`src/rtl/mem_arbiter_pkg.sv`:
```
// Shared constants for the two-requester memory arbiter: data widths,
// default burst length and FSM state encodings.
package mem_arbiter_pkg;
  localparam int MEM_DATA_BITS = 128;
  localparam int MEM_MASK_BITS = MEM_DATA_BITS / 8;
  localparam int BEATS_DEF     = 4;

  localparam logic [1:0] S_IDLE  = 2'd0;
  localparam logic [1:0] S_REQ   = 2'd1;
  localparam logic [1:0] S_WDATA = 2'd2;
  localparam logic [1:0] S_RRESP = 2'd3;
endpackage

```
`src/rtl/mem_arbiter_rr_arb2.sv`:
```
// Two-input round-robin arbiter. On a tie the input not granted last wins;
// out of reset the pointer favours input 1.
module rr_arb2 (
  input  logic       clk,
  input  logic       reset,
  input  logic [1:0] req,
  input  logic       en,
  output logic       gnt,
  output logic       any
);
  logic last;

  assign any = |req;

  always_comb begin
    if (&req) gnt = ~last;
    else      gnt = req[1];
  end

  always_ff @(posedge clk or negedge reset) begin
    if (!reset)          last <= 1'b0;
    else if (en && any)  last <= gnt;
  end
endmodule

```
`src/rtl/mem_arbiter.sv`:
```
// Arbitrates the instruction and data caches onto one memory port. A grant is
// held for a whole request/write-data/read-burst transaction.
module mem_arbiter
  import mem_arbiter_pkg::*;
#(
  parameter int BEATS     = BEATS_DEF,
  parameter int ADDR_BITS = 28
) (
  input  logic                     clk,
  input  logic                     reset,

  input  logic                     ic_req_valid,
  output logic                     ic_req_ready,
  input  logic [ADDR_BITS-1:0]     ic_req_addr,
  input  logic                     ic_req_rw,
  input  logic                     ic_req_data_valid,
  output logic                     ic_req_data_ready,
  input  logic [MEM_DATA_BITS-1:0] ic_req_data_bits,
  input  logic [MEM_MASK_BITS-1:0] ic_req_data_mask,
  output logic                     ic_resp_valid,
  output logic [MEM_DATA_BITS-1:0] ic_resp_data,

  input  logic                     dc_req_valid,
  output logic                     dc_req_ready,
  input  logic [ADDR_BITS-1:0]     dc_req_addr,
  input  logic                     dc_req_rw,
  input  logic                     dc_req_data_valid,
  output logic                     dc_req_data_ready,
  input  logic [MEM_DATA_BITS-1:0] dc_req_data_bits,
  input  logic [MEM_MASK_BITS-1:0] dc_req_data_mask,
  output logic                     dc_resp_valid,
  output logic [MEM_DATA_BITS-1:0] dc_resp_data,

  output logic                     mem_req_valid,
  input  logic                     mem_req_ready,
  output logic [ADDR_BITS-1:0]     mem_req_addr,
  output logic                     mem_req_rw,
  output logic                     mem_req_data_valid,
  input  logic                     mem_req_data_ready,
  output logic [MEM_DATA_BITS-1:0] mem_req_data_bits,
  output logic [MEM_MASK_BITS-1:0] mem_req_data_mask,
  input  logic                     mem_resp_valid,
  input  logic [MEM_DATA_BITS-1:0] mem_resp_data
);
  localparam int CW = (BEATS > 1) ? $clog2(BEATS) : 1;
  localparam logic [CW-1:0] LAST_BEAT = CW'(BEATS - 1);

  logic [1:0]     state;
  logic           owner;
  logic [CW-1:0]  cnt;
  logic           data_done;

  // Index 0 = ic, index 1 = dc, matching the owner bit.
  logic [1:0]                          r_valid, r_rw, r_dvalid;
  logic [1:0][ADDR_BITS-1:0]           r_addr;
  logic [1:0][MEM_DATA_BITS-1:0]       r_bits;
  logic [1:0][MEM_MASK_BITS-1:0]       r_mask;

  assign r_valid  = {dc_req_valid, ic_req_valid};
  assign r_rw     = {dc_req_rw, ic_req_rw};
  assign r_dvalid = {dc_req_data_valid, ic_req_data_valid};
  assign r_addr   = {dc_req_addr, ic_req_addr};
  assign r_bits   = {dc_req_data_bits, ic_req_data_bits};
  assign r_mask   = {dc_req_data_mask, ic_req_data_mask};

  logic gnt, any;

  rr_arb2 u_arb (
    .clk   (clk),
    .reset (reset),
    .req   (r_valid),
    .en    (state == S_IDLE),
    .gnt   (gnt),
    .any   (any)
  );

  logic in_req, in_wd, pass_data, req_hs, data_hs, rdy, drdy, rv;

  assign in_req = (state == S_REQ);
  assign in_wd  = (state == S_WDATA);
  // Write data stops being forwarded once it has already been accepted.
  assign pass_data = (in_req && r_rw[owner] && !data_done) || in_wd;

  always_comb begin
    mem_req_valid      = in_req && r_valid[owner];
    mem_req_addr       = (in_req || in_wd) ? r_addr[owner] : '0;
    mem_req_rw         = (in_req || in_wd) ? r_rw[owner] : 1'b0;
    mem_req_data_valid = pass_data && r_dvalid[owner];
    mem_req_data_bits  = pass_data ? r_bits[owner] : '0;
    mem_req_data_mask  = pass_data ? r_mask[owner] : '0;
  end

  assign req_hs  = mem_req_valid && mem_req_ready;
  assign data_hs = mem_req_data_valid && mem_req_data_ready;
  assign rdy     = in_req && mem_req_ready;
  assign drdy    = pass_data && mem_req_data_ready;
  assign rv      = (state == S_RRESP) && mem_resp_valid;

  assign ic_req_ready      = rdy && !owner;
  assign dc_req_ready      = rdy && owner;
  assign ic_req_data_ready = drdy && !owner;
  assign dc_req_data_ready = drdy && owner;
  assign ic_resp_valid     = rv && !owner;
  assign dc_resp_valid     = rv && owner;
  assign ic_resp_data      = reset ? mem_resp_data : '0;
  assign dc_resp_data      = reset ? mem_resp_data : '0;

  always_ff @(posedge clk or negedge reset) begin
    if (!reset) begin
      state     <= S_IDLE;
      owner     <= 1'b0;
      cnt       <= '0;
      data_done <= 1'b0;
    end else begin
      case (state)
        S_IDLE: begin
          data_done <= 1'b0;
          if (any) begin
            owner <= gnt;
            state <= S_REQ;
          end
        end
        S_REQ: begin
          if (!r_valid[owner]) begin
            state     <= S_IDLE;
            data_done <= 1'b0;
          end else if (req_hs) begin
            if (!r_rw[owner]) begin
              state <= S_RRESP;
              cnt   <= '0;
            end else if (data_done || data_hs) begin
              state     <= S_IDLE;
              data_done <= 1'b0;
            end else begin
              state <= S_WDATA;
            end
          end else if (data_hs) begin
            data_done <= 1'b1;
          end
        end
        S_WDATA: begin
          if (data_hs) state <= S_IDLE;
        end
        S_RRESP: begin
          if (mem_resp_valid) begin
            if (cnt == LAST_BEAT) begin
              cnt   <= '0;
              state <= S_IDLE;
            end else begin
              cnt <= cnt + CW'(1);
            end
          end
        end
        default: state <= S_IDLE;
      endcase
    end
  end
endmodule
```
`config.mk`:
```
export PLATFORM = asap7
export DESIGN_NAME = mem_arbiter
export DESIGN_NICKNAME = d
export VERILOG_FILES = /design/src/rtl/mem_arbiter_pkg.sv /design/src/rtl/mem_arbiter_rr_arb2.sv /design/src/rtl/mem_arbiter.sv
export SDC_FILE = /design/constraint.sdc
export NUM_CORES = 1
export LEC_CHECK = 0
export ABC_CLOCK_PERIOD_IN_PS = 237
export BUFFER_PORTS_ARGS = -buffer_cell BUFx2_ASAP7_75t_R
export CAP_MARGIN = 15
export CELL_PAD_IN_SITES_DETAIL_PLACEMENT = 1
export CELL_PAD_IN_SITES_GLOBAL_PLACEMENT = 1
export CORE_AREA = 1 1 30.4 30.6
export CORNER = BC
export DETAILED_ROUTE_END_ITERATION = 8
export DIE_AREA = 0 0 31.4 31.6
export PLACE_DENSITY_LB_ADDON = 0.1
export SLEW_MARGIN = 20
export SYNTH_ARGS = -nofsm -noshare
export SYNTH_HDL_FRONTEND = slang
export SYNTH_HIERARCHICAL = 1
export SYNTH_MINIMUM_KEEP_SIZE = 0
export SYNTH_SLANG_ARGS = --single-unit
```
`constraint.sdc`:
```
# times in ps, capacitances in fF
create_clock -name clk -period 237 [get_ports clk]
set_input_delay 35.55 -clock clk [delete_from_list [all_inputs] [get_ports clk]]
set_output_delay 35.55 -clock clk [all_outputs]
set_load 2 [all_outputs]
```
==> impl_summary.log, run 1 <==
INFO  metric m3WireLength = 2640 um
INFO  metric drt.antenna.violating_nets = 0
INFO  metric hold_path_class = input port to async pin
INFO  metric num_vias = 11617
INFO  metric cts_buffers = 3
INFO  metric worst_setup_path_startpoint = owner
INFO  metric critPathLaunchType = flop
INFO  metric clock_latency_on_the_worst_skew_pair = 33 ps
INFO  metric timing_worst_slew_pin_value = 132 ps
INFO  metric dp.final_hpwl = 5900 um
INFO  metric cts_tree = done
INFO  metric wire_length_per_cell_after_detailed_routing = 3.42 um
INFO  metric clock-skew-final = 0.594 ps
INFO  metric core = 863 sq um
INFO  metric synth.cell_area = 88.2 sq um
INFO  metric drt_drc_violations_left = 0
INFO  metric cts_max_level = 1
INFO  metric die_y = 31.6 um
INFO  metric violated_checks = negative setup slack
INFO  metric finalWorstSetupSlack = -29.5 ps
INFO  metric insertedDiodeCount = 0
INFO  metric crit_fanout = 8
INFO  metric finish.net_count = 2216
INFO  metric worst_setup_path_type = flop to output pin
INFO  metric leakage = 0.150 uW
INFO  metric routability_driven_placement_congestion_ratio = 0.616
INFO  metric hold_buffer_count_at_cts = 0
INFO  metric cts_sinks = 7
INFO  metric worst_r2r_path_depth = 8
INFO  metric highest_attainable_clock_frequency = 3750 MHz
INFO  metric finalMaxSlewViolations = 0
INFO  metric r2r-end = state[1]
INFO  metric maxCapViolations = 0
INFO  metric setup.worst_path.end_class = output pin
INFO  metric detail_route.first_pass.iterations = 4
INFO  metric unrepaired_setup_endpoints_after_global_routing = true
INFO  metric routed_via_density = 5.79
INFO  metric yosys_warnings = 33
INFO  metric ys_types = 26
INFO  metric finalNonFillerCells = 2005
INFO  metric port_buffers = 919
INFO  metric max_clock_buf_depth = 2
INFO  metric track_usage = 7.83%
INFO  metric status = finished, violations left
INFO  metric routed-wl-m4 = 983 um
INFO  metric grt_pass1_vias = 11893
INFO  metric worst_ir_drop_vdd = 4.74 mV
INFO  metric placed_cells = 1955
INFO  metric initial_utilization = 10.2%
INFO  metric floorplan.rows = 109
INFO  metric fillerInstances = 4614
INFO  metric critical_path_arrival = 231 ps
INFO  metric timing.final.hold_violations = 0
INFO  metric critPathCapture = mem_req_data_bits[47]
INFO  metric grt_start_max_net_pins = 60
INFO  metric r2r_slack = 13 ps
INFO  metric syn_avg_cell_area = 0.0961 sq um
INFO  metric timing.final.setup_violations = 176
INFO  metric cellPowerDensity = 32000 nW/um^2
INFO  metric area_delta_synth_final = 104%
INFO  metric min_cycle_time_layout = 266 ps
INFO  metric post-route-util = 20.9%
INFO  metric synth_sequential_area_ratio = 3.01%
INFO  metric initialDrtViolationCount = 103
INFO  metric die_area = 992 sq um
INFO  metric ports = 920
INFO  metric routed_wl = 6860 um
INFO  metric die-width = 31.4 um
INFO  metric root_buffer_cell = BUFx8
INFO  metric max_slew_margin = 58.6%
INFO  metric crit_required = 201 ps
INFO  metric route.layer.m2.wl = 2210 um
INFO  metric clock_pin_slew_worst_setup_and_hold_paths = 8 ps
INFO  metric share_of_post_route_cells_with_drive_strength_above_1 = 87.1%
INFO  metric global_route_wire_length_before_repair = 9000 um
INFO  metric grt-ovfl-total = 0
INFO  metric critical_path.reg2reg.startpoint = owner
INFO  metric place_ws = -2.80 ps
INFO  metric min_period_over_period = 112%
INFO  metric postSynthRegisterBits = 7
INFO  metric netlist_instances = 918
## power by group
part / total (uW) / internal (uW) / leakage (uW) / switching [uW]
registers: 95.0 / 71.4 / 0.000797 / 23.6
logic: 5580 / 3440 / 0.149 / 2140
clock network: 82.2 / 62.3 / 0.000500 / 19.9
## cells in the final DEF (no fill, tap or decap)
cell	count
AND2x2	287
AND2x4	194
AND3x1	10
AO211x2	1
AO21x1	171
AO21x2	6
AO221x1	2
AO32x1	2
AOI211x1	1
AOI21x1	5
BUFx10	1
BUFx12f	41
BUFx16f	1
BUFx2	749
BUFx3	41
BUFx4	1
BUFx4f	4
BUFx6f	168
BUFx8	5
DFFASRHQNx1	7
INVx1	7
INVx3	1
NAND2x1	4
NAND3x1	1
NOR2x1	4
OA211x2	1
OA21x2	3
OA22x2	1
OR2x2	2
OR2x6	1
OR3x1	1
OR4x1	2
TIEHIx1	7
## final cells by class
type                       count  area [sq um]  area share [%]
sequential                     7          2.65            1.47
multi-input combinational    699          73.4            40.8
clock buffer                   4         0.598           0.332
inverter                       8         0.379           0.210
tap                          273          7.96            4.42
tie                            7         0.306           0.170
timing repair buffer        1007          94.8            52.6
## registers in the layout (all words and copies together) (netlist names)
register,cells
data_done,1
state,2
u_arb/last,1
cnt,2
owner,1
## worst min path at each step
stage                  to  cells past startpoint  slack, ps
2_1_floorplan      cnt[0]                      0         19
3_5_place_dp    data_done                      1         43
4_1_cts        u_arb/last                      1          6
6_report       u_arb/last                      1          8
5_1_grt        u_arb/last                      1          8
3_3_place_gp    data_done                      1         43
## kinds of logic (layout without fill, tap and decap cells)
family,count (synthesis),after routing,share of synthesized area (%)
compound gates,193,193,19.9
buf+inv,210,1019,20.0
flops,7,7,3.01
other cells,2,7,0.0991
simple gates,506,506,57.0
## critical path: stages (launching register included)
cell and delay, ps:
DFFASRHQNx1 51, AND2x4 21, AO21x2 18, AO21x2 27, BUFx12f 21, BUFx12f 19
AND2x4 15, BUFx6f 11
## cell usage after synthesis
| cell | n | area, sq um |
|---|---|---|
| AND3x1 | 10 | 0.875 |
| NAND2x1 | 4 | 0.350 |
| BUFx3 | 3 | 0.262 |
| AOI211x1 | 1 | 0.175 |
| OA21x2 | 3 | 0.306 |
| OR4x1 | 2 | 0.204 |
| AND2x2 | 380 | 33.2 |
| DFFASRHQNx1 | 7 | 2.65 |
| OR3x1 | 1 | 0.0875 |
| OR2x2 | 3 | 0.262 |
| NOR2x1 | 4 | 0.350 |
| AOI21x1 | 5 | 0.583 |
| OA22x2 | 1 | 0.146 |
| TIEHIx1 | 2 | 0.0875 |
| AND2x4 | 101 | 14.7 |
| AO211x2 | 1 | 0.233 |
| AO21x2 | 2 | 0.204 |
| INVx1 | 8 | 0.350 |
| BUFx12f | 11 | 2.89 |
| NAND3x1 | 1 | 0.160 |
| AO32x1 | 2 | 0.233 |
| AO221x1 | 2 | 0.292 |
| OA211x2 | 1 | 0.117 |
| AO21x1 | 175 | 15.3 |
| BUFx2 | 182 | 13.3 |
| BUFx6f | 6 | 0.875 |
## routing by layer
metal | up-vias | part of all wire [%] | GRT usage (%)
M7 | - | 0 | 0
M6 | 2 | 0.015 | 0
M5 | 12 | 15 | 6.38
M4 | 608 | 14 | 5.98
M3 | 1171 | 39 | 13.3
M2 | 5441 | 32 | 13.6
M1 | 4383 | - | -
## per-stage QoR
stage               total power, uW  TNS [ps]  hold slack, ps  area [sq um]
floorplan                      3000         0            18.6          88.5
global placement               3970     -1.01            43.2           151
detailed placement             3960     -23.0            42.9           151
CTS                            5150     -4607            6.38           169
global route                   6000     -5607            8.38           180
finish                         5760     -4037            8.41           180
## timing repair
item,4_1_cts,5_1_grt
cloned,19,8
pin swaps,37,79
gates resized for setup,395,275
setup buffers,12,11
endpoints found under the setup margin,177,177
Note: power is estimated with default switching activity, not from simulation.
==> run 2, diff against run 1 <==
- PLACE_DENSITY: not set -> 0.52
- PLACE_DENSITY_LB_ADDON: 0.1 -> not set
==> impl_summary.log, run 2 (synthesized netlist as in run 1, its figures left out) <==
INFO  metric port_buffers = 919 (unchanged)
INFO  metric unrepaired_setup_endpoints_after_global_routing = true
INFO  metric seq_power_share = 1.8% (about the same)
INFO  metric crit_required = 201 ps (about the same)
INFO  metric highest_attainable_clock_frequency = 3780 MHz (+0.85%)
INFO  metric area_delta_synth_final = 89.6%
INFO  metric finalMaxSlewViolations = 0 (unchanged)
INFO  metric clock_power_share = 1.6% (+0.2 points)
INFO  metric grt_start_max_net_pins = 48 (-20%)
INFO  metric core = 863 sq um (unchanged)
INFO  metric crit_fanout = 8 (unchanged)
INFO  metric clock_pin_slew_worst_setup_and_hold_paths = 8 ps (about the same)
INFO  metric routability_driven_placement_congestion_ratio = 0.636 (+3.1%)
INFO  metric wire_length_per_cell_after_detailed_routing = 3.46 um (+1.2%)
INFO  metric power.internal = 2960 uW (-17%)
INFO  metric cts_buffers = 3 (unchanged)
INFO  metric die_y = 31.6 um (unchanged)
INFO  metric ports = 920 (unchanged)
INFO  metric insertedDiodeCount = 0 (unchanged)
INFO  metric power_switching_share = 41.1% (+3.2 points)
INFO  metric final_cell_mix = BUFx2 (856), AND2x2 (320), AO21x1 (169)
INFO  metric status = finished, violations left
INFO  metric violated_checks = negative setup slack
INFO  metric maxCapViolations = 0 (unchanged)
INFO  metric routed_via_density = 5.95 (+2.7%)
INFO  metric clock-skew-final = 0.559 ps (-0.0353 ps)
INFO  metric post-route-util = 19.4% (-1.5 points)
INFO  metric leakage = 0.132 uW (-12%)
INFO  metric mostFrequentLayoutCell = BUFx2
INFO  metric die_area = 992 sq um (unchanged)
INFO  metric grt_pass1_vias = 12023 (+1.1%)
INFO  metric global_route_wire_length_before_repair = 8870 um (-1.4%)
INFO  metric detail_route.first_pass.iterations = 3 (-1)
INFO  metric critPathLaunchType = flop
INFO  metric share_of_post_route_cells_with_drive_strength_above_1 = 87.1% (about the same)
INFO  metric cts_max_level = 1 (unchanged)
INFO  metric worst_setup_path_startpoint = owner
INFO  metric finish.net_count = 2205 (-0.50%)
INFO  metric hold_path_class = input port to flop
INFO  metric power.net_switching = 2070 uW (-5.3%)
INFO  metric cellPowerDensity = 30100 nW/um^2 (-5.9%)
INFO  metric die-width = 31.4 um (unchanged)
INFO  metric grt-ovfl-total = 0 (unchanged)
INFO  metric dp.final_hpwl = 6160 um (+4.3%)
INFO  metric min_period_over_period = 111% (-0.95 points)
INFO  metric relative_contribution_of_combinational_cells_to_total_power = 96.5% (-0.4 points)
INFO  metric critical_path.reg2reg.startpoint = owner
INFO  metric source_of_the_worst_hold_timing_path = mem_resp_valid
INFO  metric initial_utilization = 10.2% (unchanged)
INFO  metric timing_worst_slew_pin_value = 82.0 ps (-50.4 ps)
INFO  metric timing.final.hold_violations = 0 (unchanged)
INFO  metric setup.worst_path.end_class = output pin
INFO  metric cts_sinks = 7 (unchanged)
INFO  metric biggest_regs = cnt x2, state x2
INFO  metric floorplan.rows = 109 (unchanged)
INFO  metric timing.final.setup_violations = 175 (-0.57%)
INFO  metric drt_drc_violations_left = 0 (unchanged)
INFO  metric worst_ir_drop_vdd = 6.38 mV (+35%)
INFO  metric max_slew_margin = 74.4% (+16 points)
INFO  metric setup-tns-final = -3267 ps (+770 ps)
INFO  metric root_buffer_cell = BUFx8
INFO  metric routed_wl = 6910 um (+0.69%)
INFO  metric finalWorstSetupSlack = -27.2 ps (+2.25 ps)
INFO  metric max_clock_buf_depth = 2 (unchanged)
INFO  metric num_vias = 11860 (+2.1%)
INFO  metric min_cycle_time_layout = 264 ps (-2.25 ps)
INFO  metric cts_tree = done
INFO  metric worst_setup_path_type = flop to output pin
INFO  metric drt.antenna.violating_nets = 0 (unchanged)
INFO  metric track_usage = 7.64% (-0.19 points)
INFO  metric clock_latency_on_the_worst_skew_pair = 32 ps (about the same)
INFO  metric critical_path_arrival = 229 ps (-2 ps)
INFO  metric initialDrtViolationCount = 138 (+34%)
INFO  metric hold_buffer_count_at_cts = 0 (unchanged)
==> run 2: path summary, 6_finish.rpt <==
path	cells after the start	slack, ps	to
max in group asynchronous	2	178	state[1]
setup / recovery	9	-27	dc_req_data_ready
hold / removal	3	31	cnt[0]
setup reg to reg	9	4	state[1]
hold reg to reg	1	50	cnt[0]
min in group asynchronous	2	43	owner
==> run 2: layer usage <==
metal | global-route usage [%] | vias up | share of wire (%) | wire [um]
M4 | 6.11 | 558 | 16 | 1110
M7 | 0 | - | 0 | 0
M3 | 11.7 | 1228 | 36 | 2460
M2 | 14.9 | 5695 | 35 | 2390
M1 | - | 4361 | - | -
M6 | 0.925 | 4 | 1.2 | 83
M5 | 5.27 | 14 | 12 | 852
==> run 2: area by class of cell <==
| type | instances | area (sq um) |
|---|---|---|
| Clock buffer | 4 | 0.598 |
| Fill cell | 4577 | 696 |
| Inverter | 8 | 0.394 |
| Multi-Input combinational cell | 699 | 71.5 |
| Sequential cell | 7 | 2.65 |
| Tap cell | 273 | 7.96 |
| Tie cell | 7 | 0.306 |
| Timing Repair Buffer | 996 | 83.8 |
==> run 2: stage by stage <==
step / cells / area, sq um / total power, uW / worst slack (ps) / hold slack, ps
5_1_grt: 1994 / 167 / 5230 / -35.5 / 32.5
4_1_cts: 1973 / 157 / 4450 / -24.8 / 30.8
3_5_place_dp: 1964 / 152 / 4030 / -7.96 / 48.8
6_report: 1994 / 167 / 5030 / -27.2 / 30.6
2_1_floorplan: 923 / 88.5 / 3000 / 29.9 / 18.6
3_3_place_gp: 1964 / 152 / 4030 / -4.53 / 47.6
==> run 2: timing repair <==
item                                   4_1_cts  5_1_grt
cloned                                       4       16
setup buffers                                1        6
endpoints found under the hold margin        0        0
pin swaps                                   24       55
gates resized for setup                    111      202
setup endpoints to repair                  175      173
==> run 2: worst max-delay path: stages (launching register included) <==
cell and delay [ps]:
DFFASRHQNx1 47, BUFx6f 20, INVx4 6, AO21x2 15, AO21x2 21, BUFx3 17
BUFx12f 15, BUFx12f 17, AND3x1 18, BUFx3 14
==> run 2: power by group through the flow <==
stage | logic, uW | clock network, uW | registers, uW
3_5_place_dp | 3940 | 0 | 95.5
4_1_cts | 4280 | 82.4 | 92.1
6_report | 4850 | 82.9 | 92.6
2_1_floorplan | 2910 | 0 | 88.4
5_1_grt | 5050 | 84.1 | 93.3
3_3_place_gp | 3940 | 0 | 94.6
==> run 3, diff against run 2 <==
- GPL_TIMING_DRIVEN: not set -> 0
==> impl_summary.log, run 3 (synthesized netlist as in run 1, its figures left out) <==
INFO  metric mostFrequentLayoutCell = BUFx2
INFO  metric leakage = 0.143 uW (+8.5%)
INFO  metric cellPowerDensity = 30100 nW/um^2 (about the same)
INFO  metric fillerInstances = 4699 (+2.7%)
INFO  metric cts_max_level = 1 (unchanged)
INFO  metric ports = 920 (unchanged)
INFO  metric grt-ovfl-total = 0 (unchanged)
INFO  metric highest_attainable_clock_frequency = 3580 MHz (-5.5%)
INFO  metric final_cell_mix = BUFx2 (972), AND2x2 (354), AO21x1 (175)
INFO  metric cts_tree = done
INFO  metric finish.net_count = 2364 (+7.2%)
INFO  metric violated_checks = negative setup slack
INFO  metric clock-skew-final = 0.649 ps (+0.0903 ps)
INFO  metric placed_cells = 2115 (+7.7%)
INFO  metric worst_setup_path_type = flop to output pin
INFO  metric worst_ir_drop_vdd = 6.52 mV (+2.1%)
INFO  metric worst_r2r_path_depth = 9 (unchanged)
INFO  metric register_area = 2.65 sq um (unchanged)
INFO  metric area_delta_synth_final = 106%
INFO  metric cts_buffers = 3 (unchanged)
INFO  metric clock_pin_slew_worst_setup_and_hold_paths = 8 ps (about the same)
INFO  metric max_clock_buf_depth = 2 (unchanged)
INFO  metric grt_pass1_vias = 13023 (+8.3%)
INFO  metric die_area = 992 sq um (unchanged)
INFO  metric critical_path_arrival = 244 ps (+15 ps)
INFO  metric status = finished, violations left
INFO  metric core = 863 sq um (unchanged)
INFO  metric routability_driven_placement_congestion_ratio = 0.657 (+3.3%)
INFO  metric r2r_slack = 13 ps (+9 ps)
INFO  metric timing.final.setup_violations = 174 (-0.57%)
INFO  metric critPathLaunchType = flop
INFO  metric crit_required = 201 ps (about the same)
INFO  metric setup.worst_path.end_class = output pin
INFO  metric die-width = 31.4 um (unchanged)
INFO  metric place_ws = -26.7 ps (-18.7 ps)
INFO  metric multi_input_area = 69.5 sq um (-2.9%)
INFO  metric drt_drc_violations_left = 0 (unchanged)
INFO  metric min_period_over_period = 118% (+6.5 points)
INFO  metric wire_length_per_cell_after_detailed_routing = 3.35 um (-3.2%)
INFO  metric drt.antenna.violating_nets = 0 (unchanged)
INFO  metric cts_sinks = 7 (unchanged)
INFO  metric routed_wl = 7220 um (+4.5%)
INFO  metric initialDrtViolationCount = 146 (+5.8%)
INFO  metric timing.final.hold_violations = 0 (unchanged)
INFO  metric track_usage = 8.27% (+0.63 points)
INFO  metric share_of_post_route_cells_with_drive_strength_above_1 = 88.0% (+0.88 points)
INFO  metric initial_utilization = 10.2% (unchanged)
INFO  metric routed_via_density = 5.90 (-0.78%)
INFO  metric max_slew_margin = 87.6% (+13 points)
INFO  metric global_route_wire_length_before_repair = 9570 um (+7.9%)
INFO  metric grt_start_max_net_pins = 12 (-75%)
INFO  metric timing_worst_slew_pin_value = 39.7 ps (-42.3 ps)
INFO  metric biggest_regs = cnt x2, state x2
INFO  metric num_vias = 12706 (+7.1%)
INFO  metric insertedDiodeCount = 0 (unchanged)
INFO  metric detail_route.first_pass.iterations = 4 (+1)
INFO  metric crit_fanout = 5 (-3)
INFO  metric port_buffers = 919 (unchanged)
INFO  metric finalMaxSlewViolations = 0 (unchanged)
INFO  metric min_cycle_time_layout = 280 ps (+15.5 ps)
INFO  metric worst_setup_path_startpoint = owner
INFO  metric dp.final_hpwl = 6580 um (+6.8%)
INFO  metric clock_latency_on_the_worst_skew_pair = 32 ps (about the same)
INFO  metric die_y = 31.6 um (unchanged)
INFO  metric timing.hold.ws = 4.52 ps (-26.1 ps)
INFO  metric r2r-end = state[1]
INFO  metric hold_path_class = input port to async pin
INFO  metric finalNonFillerCells = 2153 (+8.0%)
INFO  metric maxCapViolations = 0 (unchanged)
INFO  metric critical_path.reg2reg.startpoint = owner
INFO  metric root_buffer_cell = BUFx8
INFO  metric floorplan.rows = 109 (unchanged)
INFO  metric unrepaired_setup_endpoints_after_global_routing = true
INFO  metric finalWorstSetupSlack = -42.7 ps (-15.5 ps)
==> run 3: changes by cell type in the layout (fill, tap and decap cells not counted), sizes merged <==
cell  delta
BUF    +159
==> run 3: cell type report <==
type,count,area share (%)
tie cells,7,0.168
flip-flops and latches,7,1.46
plain buffers,200,10.3
inverters,8,0.232
clock buffers,4,0.329
repair buffers,955,44.9
multi-input cells,699,38.2
well taps,273,4.38
==> run 3: worst max path at each step <==
stage / slack, ps / to / depth (start not counted)
floorplan: 30 / mem_req_data_bits[100] / 7
global placement: -28 / mem_req_data_bits[82] / 7
detailed placement: -27 / mem_req_data_bits[108] / 7
CTS: -49 / mem_req_data_bits[26] / 9
global route: -59 / mem_req_data_bits[99] / 9
finish: -43 / mem_req_data_bits[99] / 9
==> run 3: through the flow <==
stage | total power (uW) | TNS (ps) | cell area, sq um | util (%)
3_5_place_dp | 4240 | -2404 | 163 | 18.9
3_3_place_gp | 4240 | -2524 | 163 | 18.9
2_1_floorplan | 3000 | 0 | 88.5 | -
4_1_cts | 5410 | -6532 | 180 | 20.9
6_report | 5470 | -5730 | 182 | 21.1
5_1_grt | 5680 | -7698 | 182 | 21.1
==> run 3: worst max-delay path: stages (launching register included) <==
cell and delay [ps]:
DFFASRHQNx1 44, BUFx6f 17, AND2x4 13, AO21x2 20
AO21x2 25, BUFx12f 18, BUFx12f 18, BUFx12f 15
AND2x4 15, BUFx6f 12
==> run 3: repair_timing <==
item	in CTS	in global routing
resized for setup	424	38
hold buffers	0	0
pin swaps	31	11
endpoints found under the setup margin	176	177
gates cloned	13	3
setup buffers	18	3
==> run 3: power by group <==
part / switching [uW] / internal (uW)
sequential: 18.2 / 71.4
clock: 21.0 / 62.4
combinational: 2130 / 3170
==> run 3: layer usage <==
layer,share of wire [%],wire [um],vias up,track usage [%]
M1,-,-,4679,-
M2,36,2600,6167,16.3
M3,36,2600,1276,13.2
M4,15,1100,554,6.21
M5,12,855,18,5.29
M6,0.85,61,12,0.677
M7,0,0,-,0
